$ cat config.mk
export PLATFORM = asap7
export DESIGN_NAME = clic_vector
export DESIGN_NICKNAME = d
export VERILOG_FILES = /design/src/rtl/clic_vector.sv
export SDC_FILE = /design/constraint.sdc
export NUM_CORES = 1
export LEC_CHECK = 0
export BUFFER_PORTS_ARGS = -buffer_cell BUFx2_ASAP7_75t_R
export CORE_MARGIN = 1.5
export CORE_UTILIZATION = 57
export CORNER = TC
export DETAILED_ROUTE_END_ITERATION = 7
export GPL_ROUTABILITY_DRIVEN = 0
export PLACE_DENSITY = 0.95
export SLEW_MARGIN = 5
export SYNTH_ARGS = -nofsm -noshare
export SYNTH_HDL_FRONTEND = slang
export SYNTH_SLANG_ARGS = --single-unit
export TNS_END_PERCENT = 30
$ cat constraint.sdc
# times in ps, capacitances in fF
create_clock -name clock -period 650 [get_ports clock]
set_input_delay 130 -clock clock [delete_from_list [all_inputs] [get_ports clock]]
set_output_delay 130 -clock clock [all_outputs]
set_load 0.5 [all_outputs]
$ cat src/rtl/clic_vector.sv
// Turns the CLIC's winning machine interrupt into a handler address and id for the core.
// The address comes from a vector-table read (shv=1) or from the aligned mtvec base (shv=0).
module clic_vector #(
    parameter int ID_W   = 12,
    parameter int ADDR_W = 32
) (
    input  logic              clock,
    input  logic              reset,
    input  logic              clic_meip,
    input  logic [ID_W-1:0]   clic_meid,
    input  logic              clic_shv,
    input  logic              mie,
    input  logic [ADDR_W-1:0] mtvec,
    input  logic [ADDR_W-1:0] mtvt,
    output logic              vec_valid,
    output logic              vec_instr,
    output logic [ADDR_W-1:0] vec_addr,
    output logic [3:0]        vec_wstrb,
    input  logic [ADDR_W-1:0] vec_rdata,
    input  logic              vec_ready,
    output logic              irq_valid,
    output logic [ADDR_W-1:0] irq_addr,
    output logic [ID_W-1:0]   irq_id,
    input  logic              irq_ready
);

    typedef enum logic [1:0] {
        IDLE  = 2'd0,
        FETCH = 2'd1,
        RESP  = 2'd2
    } state_t;

    state_t            r_state;
    state_t            w_state_nxt;

    logic              r_vec_valid;
    logic [ADDR_W-1:0] r_vec_addr;
    logic              r_irq_valid;
    logic [ADDR_W-1:0] r_irq_addr;
    logic [ID_W-1:0]   r_irq_id;
    logic [ID_W-1:0]   r_id;

    logic              w_vec_valid_nxt;
    logic [ADDR_W-1:0] w_vec_addr_nxt;
    logic              w_irq_valid_nxt;
    logic [ADDR_W-1:0] w_irq_addr_nxt;
    logic [ID_W-1:0]   w_irq_id_nxt;
    logic [ID_W-1:0]   w_id_nxt;

    logic              w_take;
    logic [ADDR_W-1:0] w_mtvec_base;
    logic [ADDR_W-1:0] w_mtvt_base;
    logic [ADDR_W-1:0] w_id_offset;
    logic [ADDR_W-1:0] w_tbl_addr;
    logic              w_unused;

    // Id 0 means "no interrupt" from the CLIC, so it never starts a request.
    assign w_take       = clic_meip & mie & (clic_meid != {ID_W{1'b0}});
    assign w_mtvec_base = {mtvec[ADDR_W-1:6], 6'b000000};
    assign w_mtvt_base  = {mtvt[ADDR_W-1:6], 6'b000000};
    assign w_id_offset  = {{(ADDR_W-ID_W-2){1'b0}}, clic_meid, 2'b00};
    assign w_tbl_addr   = w_mtvt_base + w_id_offset;
    assign w_unused     = ^{mtvec[5:0], mtvt[5:0], vec_rdata[0]};

    // State register.
    always_ff @(posedge clock or negedge reset) begin
        if (!reset) begin
            r_state <= IDLE;
        end else begin
            r_state <= w_state_nxt;
        end
    end

    // Next-state decision; a started fetch or response only ends by handshake or reset.
    always_comb begin
        w_state_nxt = r_state;
        case (r_state)
            IDLE: begin
                if (w_take) begin
                    w_state_nxt = clic_shv ? FETCH : RESP;
                end else begin
                    w_state_nxt = IDLE;
                end
            end
            FETCH: begin
                if (vec_ready) begin
                    w_state_nxt = RESP;
                end else begin
                    w_state_nxt = FETCH;
                end
            end
            RESP: begin
                if (irq_ready) begin
                    w_state_nxt = IDLE;
                end else begin
                    w_state_nxt = RESP;
                end
            end
            default: w_state_nxt = IDLE;
        endcase
    end

    // Next values of the registered outputs; CSRs are only looked at on the IDLE decision edge.
    always_comb begin
        w_vec_valid_nxt = r_vec_valid;
        w_vec_addr_nxt  = r_vec_addr;
        w_irq_valid_nxt = r_irq_valid;
        w_irq_addr_nxt  = r_irq_addr;
        w_irq_id_nxt    = r_irq_id;
        w_id_nxt        = r_id;
        case (r_state)
            IDLE: begin
                if (w_take) begin
                    w_id_nxt = clic_meid;
                    if (clic_shv) begin
                        w_vec_valid_nxt = 1'b1;
                        w_vec_addr_nxt  = w_tbl_addr;
                    end else begin
                        w_irq_valid_nxt = 1'b1;
                        w_irq_addr_nxt  = w_mtvec_base;
                        w_irq_id_nxt    = clic_meid;
                    end
                end else begin
                    w_vec_valid_nxt = 1'b0;
                    w_irq_valid_nxt = 1'b0;
                end
            end
            FETCH: begin
                if (vec_ready) begin
                    w_vec_valid_nxt = 1'b0;
                    w_irq_valid_nxt = 1'b1;
                    w_irq_addr_nxt  = {vec_rdata[ADDR_W-1:1], 1'b0};
                    w_irq_id_nxt    = r_id;
                end else begin
                    w_vec_valid_nxt = 1'b1;
                end
            end
            RESP: begin
                if (irq_ready) begin
                    w_irq_valid_nxt = 1'b0;
                end else begin
                    w_irq_valid_nxt = 1'b1;
                end
            end
            default: begin
                w_vec_valid_nxt = 1'b0;
                w_irq_valid_nxt = 1'b0;
            end
        endcase
    end

    // Output and latched-id registers.
    always_ff @(posedge clock or negedge reset) begin
        if (!reset) begin
            r_vec_valid <= 1'b0;
            r_vec_addr  <= {ADDR_W{1'b0}};
            r_irq_valid <= 1'b0;
            r_irq_addr  <= {ADDR_W{1'b0}};
            r_irq_id    <= {ID_W{1'b0}};
            r_id        <= {ID_W{1'b0}};
        end else begin
            r_vec_valid <= w_vec_valid_nxt;
            r_vec_addr  <= w_vec_addr_nxt;
            r_irq_valid <= w_irq_valid_nxt;
            r_irq_addr  <= w_irq_addr_nxt;
            r_irq_id    <= w_irq_id_nxt;
            r_id        <= w_id_nxt;
        end
    end

    assign vec_valid = r_vec_valid;
    assign vec_addr  = r_vec_addr;
    assign vec_instr = 1'b0;
    assign vec_wstrb = 4'b0000;
    assign irq_valid = r_irq_valid;
    assign irq_addr  = r_irq_addr;
    assign irq_id    = r_irq_id;

endmodule

==> Flow_metrics.wiki, run 1 <==
{| class="wikitable"
! Metric !! Value
|-
| Post-DP HPWL || around 1400 um
|-
| Setup crit start kind || primary input
|-
| Least-Margin Pin Slew || 225.2 ps
|-
| Global-route wire length before repair || 2860 um
|-
| Headroom to the max-slew limit || 29.62%
|-
| Peak supply drop || approximately 0.0020 V
|-
| Maximum number of pins on one net before global-route repair || 61
|-
| Leading cell types by total area after synthesis || DFFASRHQNx1_ASAP7_75t_R, AO21x1_ASAP7_75t_R, AND3x1_ASAP7_75t_R
|-
| Total Die Area || roughly 220 um2
|-
| Endpoint required time on the critical path || between 600 and 700 ps
|-
| Critical path destination || vec_addr[30]
|-
| # setup viols final || 0
|-
| Site Rows || 43
|-
| Final max-slew violation count || 0
|-
| Period minus WS final || 387.1 ps
|-
| CTS clock-pin slew for the worst setup and hold paths || 27 ps
|-
| Summed negative setup slack over all endpoints || 0 ps
|-
| Synth cell count leaders || AO21x1_ASAP7_75t_R, INVx1_ASAP7_75t_R, DFFASRHQNx1_ASAP7_75t_R, AND3x1_ASAP7_75t_R, AND2x2_ASAP7_75t_R
|-
| Cell with the most instances after synthesis || AO21x1_ASAP7_75t_R
|-
| Avg WL per Cell || about 2.0 um
|-
| Final worst path period share || just under 60%
|-
| Root buffer selected by CTS || BUFx4_ASAP7_75t_R
|-
| Hold buffers post-CTS || 0
|-
| Post-Synthesis Cell Area || 79.58 um2
|-
| Core footprint || approximately 140 um2
|-
| Die outline height || 14.82 um
|-
| Number of fill cells in the layout || 727
|-
| Fraction of final layout cells sized beyond drive strength 1 || 36.30%
|-
| Min Hold Slack || 57.22 ps
|-
| Maximum buffer depth of the clock tree || 2
|-
| Count of distinct cell types in the synthesized netlist || 40
|-
| DRC violations left || 0
|-
| Kind of path behind the tightest hold check || register to register
|-
| Standby leakage power || 65.65 nW
|-
| Setup repair after global routing missed its margin || false
|-
| FF+latch count, synth || between 80 and 90
|-
| Layout net count || 955
|-
| Warnings from Yosys || 1
|-
| Register-to-Register Path Depth || 6
|-
| Worst Path Max Fanout || 22
|-
| Final design area excluding fillers || 97.82 um2
|-
| Final Hold Vio Count || 0
|-
| Portion of synthesized cell area occupied by the leading cell type || 42.40%
|-
| Capture instance of the worst register-to-register path || vec_addr[27]
|-
| Global router's overall resource usage || 10.19%
|-
| Achievable clock frequency || 2.583 GHz
|-
| Number of buffers inserted during clock tree synthesis || 9
|-
| Effective utilization at floorplan || 58.23%
|-
| Global route overflow || 0
|-
| Endpoint class of the critical path || register
|-
| Number of nets with antenna violations after detailed routing || 0
|-
| Number of global-route vias before repair || roughly 5,800
|-
| Horizontal die dimension || 14.82 um
|-
| Count of antenna diodes in the layout || 0
|-
| Count of routing violations after the opening detailed-route iteration || 168
|-
| Reg-to-reg slack, setup || 294 ps
|-
| Post-CTS Setup Bufs || 0
|-
| CP Class || primary input to register
|-
| Ports placed on the boundary || between 150 and 200
|-
| Area post-placement || slightly below 100 um2
|-
| Initial DRT Pass Iterations || 4
|-
| Relative area change from synthesis to final layout || 22.92%
|-
| Most used DFF post-synth || DFFASRHQNx1_ASAP7_75t_R
|-
| Synthesized area per cell || 0.1342 um2
|-
| Worst setup path startpoint || clic_meid[9]
|-
| Critical R2R Launch || r_state[0]
|-
| Worst clock skew || 4.259 ps
|-
| Proportion of register bits with asynchronous set or reset after synthesis || 100.0%
|-
| Data arrival time of the worst path || between 400 and 500 ps
|-
| Clock sink count || 89
|-
| Detailed-route wire length || 1850 um
|-
| Number of max-capacitance violations reported || 0
|-
| Sequential-to-total area share from yosys stat || 42.40%
|-
| Cell area power density || 5974 mW/mm2
|-
| Cells after synthesis || 593
|-
| Vias after detailed routing || 6,437
|-
| Result of the run || complete, no violations
|-
| Vias per Instance || 6.929
|-
| I/O Buffers || 176
|-
| Clock latency on the worst-skew pair || 65 ps
|-
| Number of cells upsized or downsized after cts || 0
|-
| Cell taking the most area after synthesis || DFFASRHQNx1_ASAP7_75t_R
|-
| Level count of the clock H-tree || 3
|-
| CTS tree || built
|}
-- worst min path at each step --
stage / startpoint / end / slack, ps / cells past startpoint
2_1_floorplan: irq_id[11] / irq_id[11] / 56 / 1
3_3_place_gp: irq_id[1] / irq_id[1] / 57 / 1
3_5_place_dp: irq_id[2] / irq_id[2] / 58 / 1
4_1_cts: irq_id[2] / irq_id[2] / 57 / 1
5_1_grt: irq_id[1] / irq_id[1] / 59 / 1
6_report: irq_id[0] / irq_id[0] / 57 / 1
-- sequential cells by signal (all words and copies together), names as in the netlist --
register and count:
irq_addr 31, vec_addr 30, irq_id 12, r_id 12
r_state 2, irq_valid 1, vec_valid 1
-- layer usage --
metal	part of all wire, %	global-route usage, %	wire length [um]
M2	33	22.86	602
M3	46	19.68	857
M4	15	3.586	280
M5	5.9	4.065	109
M6	0	0	0
M7	0	0	0
-- where the power goes --
part / internal, mW / switching (mW) / leakage (nW) / total (mW)
Clock: 0.0359 / 0.0549 / 1.83 / 0.0907
Sequential: 0.229 / 0.0255 / 15.5 / 0.254
Combinational: 0.128 / 0.112 / 48.3 / 0.240
-- through the flow --
step	utilization [%]	worst slack (ps)	power (mW)	std cells
floorplan	-	273.8	0.4083	688
global placement	70.45	200.1	0.4945	914
detailed placement	70.45	200.0	0.4988	914
CTS	71.57	267.5	0.5868	929
global route	71.57	258.9	0.6077	929
finish	71.57	262.9	0.5843	929
-- cell families (layout without fill, tap and decap cells) --
group           count (synthesis)  after routing  share of synthesized area [%]
compound gates                179            179                          24.83
xor+xnor                       14             14                          2.822
fa+ha+maj                       3              3                         0.5863
buf+inv                       137            292                          9.564
flops                          89             89                          42.40
other cells                     2             97                         0.1099
simple gates                  169            169                          19.70
-- area by class of cell --
cell class | instances | area, um2 | share of cell area [%]
Timing Repair Buffer | 185 | 13.63 | 13.94
Clock buffer | 11 | 1.196 | 1.222
Tie cell | 97 | 4.243 | 4.337
Clock inverter | 4 | 0.3353 | 0.3428
Inverter | 92 | 4.024 | 4.114
Tap cell | 86 | 2.508 | 2.564
Sequential cell | 89 | 33.74 | 34.49
Multi-Input combinational cell | 365 | 38.14 | 38.99
-- worst max-delay path: stages --
cell and delay [ps]:
BUFx2_ASAP7_75t_R 29, OR4x1_ASAP7_75t_R 44, OA31x2_ASAP7_75t_R 31, NAND2x1_ASAP7_75t_R 88, BUFx3_ASAP7_75t_R 55, OR5x1_ASAP7_75t_R 24, OA211x2_ASAP7_75t_R 26
-- cell usage in the layout, fill, tap and decap left out, types with 3 or more instances in the layout --
cell type,count
AND2x2_ASAP7_75t_R,40
AND3x1_ASAP7_75t_R,51
AND4x1_ASAP7_75t_R,11
AND5x1_ASAP7_75t_R,9
AO21x1_ASAP7_75t_R,99
AOI211x1_ASAP7_75t_R,5
AOI21x1_ASAP7_75t_R,16
AOI221x1_ASAP7_75t_R,4
BUFx2_ASAP7_75t_R,176
BUFx3_ASAP7_75t_R,10
BUFx4_ASAP7_75t_R,9
DFFASRHQNx1_ASAP7_75t_R,89
INVx1_ASAP7_75t_R,92
NAND2x1_ASAP7_75t_R,23
NAND3x1_ASAP7_75t_R,3
NOR2x1_ASAP7_75t_R,19
OA211x2_ASAP7_75t_R,18
OA21x2_ASAP7_75t_R,14
OA31x2_ASAP7_75t_R,9
OAI21x1_ASAP7_75t_R,3
OR2x2_ASAP7_75t_R,4
OR4x1_ASAP7_75t_R,3
TIEHIx1_ASAP7_75t_R,89
TIELOx1_ASAP7_75t_R,8
XNOR2x2_ASAP7_75t_R,7
XOR2x2_ASAP7_75t_R,7
Note: power is estimated with default switching activity, not from simulation.
==> run 2: changes to the inputs <==
--- a/config.mk
+++ b/config.mk
@@ -7,11 +7,11 @@
 export LEC_CHECK = 0
 export BUFFER_PORTS_ARGS = -buffer_cell BUFx2_ASAP7_75t_R
 export CORE_MARGIN = 1.5
-export CORE_UTILIZATION = 57
+export CORE_UTILIZATION = 53
 export CORNER = TC
 export DETAILED_ROUTE_END_ITERATION = 7
 export GPL_ROUTABILITY_DRIVEN = 0
-export PLACE_DENSITY = 0.95
+export PLACE_DENSITY = 0.93
 export SLEW_MARGIN = 5
 export SYNTH_ARGS = -nofsm -noshare
 export SYNTH_HDL_FRONTEND = slang
==> constraint.sdc (replaced) <==
# times in ps, capacitances in fF
create_clock -name clock -period 370 [get_ports clock]
set_input_delay 74 -clock clock [delete_from_list [all_inputs] [get_ports clock]]
set_output_delay 74 -clock clock [all_outputs]
set_load 0.5 [all_outputs]
==> run 2 against run 1 <==
  * Total power increased by 78%
  * Count of clock-buffer cells in the layout unchanged
  * Worst setup slack lost 200 ps
  * Non-clock buffer count increased by 11
  * Critical path depth shrank 1
  * Sequential power increased by 76%
  * Global-route usage fell by 0.13 points
  * Clock skew is 0.30 ps higher
  * Cell count up 1.5%
  * Sequential cell count is the same
  * Routed wire length is 5.4% higher
  * Sequential share of layout area down 0.58 points
==> Flow_metrics.wiki, run 2 (synthesis results as in run 1) <==
{| class="wikitable"
! Metric !! Value
|-
| Number of global-route vias before repair || 5,962
|-
| Effective utilization at floorplan || 54.89%
|-
| Min Hold Slack || 13.08 ps
|-
| Number of cells upsized or downsized after cts || 0
|-
| CTS tree || built
|-
| Headroom to the max-slew limit || about 65%
|-
| Post-DP HPWL || 1501 um
|-
| Number of nets with antenna violations after detailed routing || 0
|-
| Site Rows || 44
|-
| Worst-case setup margin in the final layout || 65.20 ps
|-
| Achievable clock frequency || 3.281 GHz
|-
| Post-CTS Setup Bufs || 0
|-
| CP Class || register to register
|-
| Global router's overall resource usage || 10.06%
|-
| Worst setup path startpoint || r_state[1]
|-
| Peak supply drop || between 0.002 and 0.003 V
|-
| Number of buffers inserted during clock tree synthesis || 9
|-
| Most common library cell in the layout ignoring fill and taps || BUFx2_ASAP7_75t_R
|-
| Final worst path period share || 82.38%
|-
| Total Die Area || 232.7 um2
|-
| Capture instance of the worst register-to-register path || irq_addr[12]
|-
| Count of routing violations after the opening detailed-route iteration || 226
|-
| Core footprint || approximately 140 um2
|-
| Setup crit start kind || register
|-
| Clock latency on the worst-skew pair || 66 ps
|-
| Maximum buffer depth of the clock tree || 2
|-
| I/O Buffers || 176
|-
| Number of fill cells in the layout || 733
|-
| Buffers plus inverters on the worst setup path || 1
|-
| Maximum cell stage delay along the critical path || 68 ps
|-
| Least-Margin Pin Slew || roughly 110 ps
|-
| Commonest cells after routing, fill and taps aside || BUFx2_ASAP7_75t_R, AO21x1_ASAP7_75t_R, INVx1_ASAP7_75t_R
|-
| Die outline height || 15.25 um
|-
| Register-to-Register Path Depth || 6
|-
| Count of antenna diodes in the layout || 0
|-
| Summed negative setup slack over all endpoints || 0 ps
|-
| Number of max-capacitance violations reported || 0
|-
| Flip-flop count of the largest register after layout || 31
|-
| Relative area change from synthesis to final layout || 25.03%
|-
| Horizontal die dimension || roughly 15 um
|-
| Vias after detailed routing || 6,539
|-
| Worst Path Max Fanout || 27
|-
| Global route overflow || 0
|-
| Hold buffers post-CTS || 0
|-
| Level count of the clock H-tree || 3
|-
| Clock sink count || 89
|-
| Logic depth of the worst setup path including buffers || 6
|-
| CTS clock-pin slew for the worst setup and hold paths || 29 ps
|-
| Fraction of final layout cells sized beyond drive strength 1 || ~37%
|-
| Layout net count || 966
|-
| Endpoint class of the critical path || register
|-
| Final Hold Vio Count || 0
|-
| Root buffer selected by CTS || BUFx4_ASAP7_75t_R
|-
| Worst clock skew || roughly 4.6 ps
|-
| Setup WS pre-CTS || just under 7 ps
|-
| Kind of path behind the tightest hold check || primary input to asynchronous set/reset pin
|-
| Ports placed on the boundary || 198
|-
| DRC violations left || 0
|-
| Total area of sequential cells || approximately 34 um2
|-
| Worst-path cell with the longest stage delay || AO32x2_ASAP7_75t_R
|-
| Result of the run || complete, no violations
|-
| Vias per Instance || 6.934
|-
| Post-layout total power || between 1 and 1.5 mW
|-
| Global-route wire length before repair || about 3000 um
|-
| Initial DRT Pass Iterations || 4
|-
| Endpoint required time on the critical path || 418 ps
|-
| Final design area excluding fillers || 99.49 um2
|-
| Maximum number of pins on one net before global-route repair || 58
|-
| Worst-path cell chain || AND4x1, OA31x2, AO32x2, BUFx6f, AND2x2, AO21x1
|-
| Reg-to-reg slack, setup || 65 ps
|-
| Data arrival time of the worst path || 352 ps
|-
| Period minus WS final || 304.8 ps
|-
| Final max-slew violation count || 0
|-
| Detailed-route wire length || between 1500 and 2000 um
|-
| Area post-placement || roughly 100 um2
|-
| Setup repair after global routing missed its margin || false
|-
| Standby leakage power || roughly 68 nW
|-
| Cell area power density || 10,460 mW/mm2
|-
| # setup viols final || 0
|-
| Worst path top cell family by delay || compound AO/OA/AOI/OAI gates
|-
| Avg WL per Cell || roughly 2.1 um
|-
| Critical R2R Launch || r_state[1]
|-
| Critical path destination || irq_addr[12]
|-
| Total area of multi-input combinational cells || around 38 um2
|}
run 2: metrics by stage:
step / utilization (%) / std cells
4_1_cts: 68.62 / 943
6_report: 68.62 / 943
3_3_place_gp: 67.36 / 927
5_1_grt: 68.62 / 943
2_1_floorplan: - / 688
3_5_place_dp: 67.36 / 927
run 2: worst register-to-register path, stage delays in order, from the launching register on:
cell and delay (ps):
DFFASRHQNx1_ASAP7_75t_R 66, AND4x1_ASAP7_75t_R 36, OA31x2_ASAP7_75t_R 35, AO32x2_ASAP7_75t_R 69
BUFx6f_ASAP7_75t_R 41, AND2x2_ASAP7_75t_R 24, AO21x1_ASAP7_75t_R 17
run 2: layout make-up:
cell class	count	area share [%]
clock buffers	11	1.172
inverters	92	4.045
clock inverters	5	0.6741
tie cells	97	4.264
well taps	88	2.579
flip-flops and latches	89	33.91
repair buffers	196	15.02
multi-input cells	365	38.34
run 2: how the worst min path moves through the flow:
stage / endpoint / slack (ps) / depth (start not counted)
after floorplan: irq_addr[10] / 53 / 0
after global placement: irq_id[1] / 58 / 1
after detailed placement: irq_id[8] / 58 / 1
after CTS: irq_addr[14] / 14 / 1
after global routing: irq_addr[23] / 11 / 1
final: irq_addr[23] / 13 / 1
run 2: report_power, final:
part | internal, mW | total, mW | switching, mW
sequential | 0.401 | 0.447 | 0.0457
combinational | 0.229 | 0.427 | 0.198
clock | 0.0628 | 0.166 | 0.104
total | 0.693 | 1.04 | 0.348
run 2: layer usage:
layer  wire length (um)  global-route usage (%)  vias up
M7                    0                       0        -
M5                  117                   4.182        0
M6                    0                       0        0
M3                  903                   18.71      539
M2                  644                   23.06     3483
M1                    -                       -     2414
M4                  284                   3.592      103
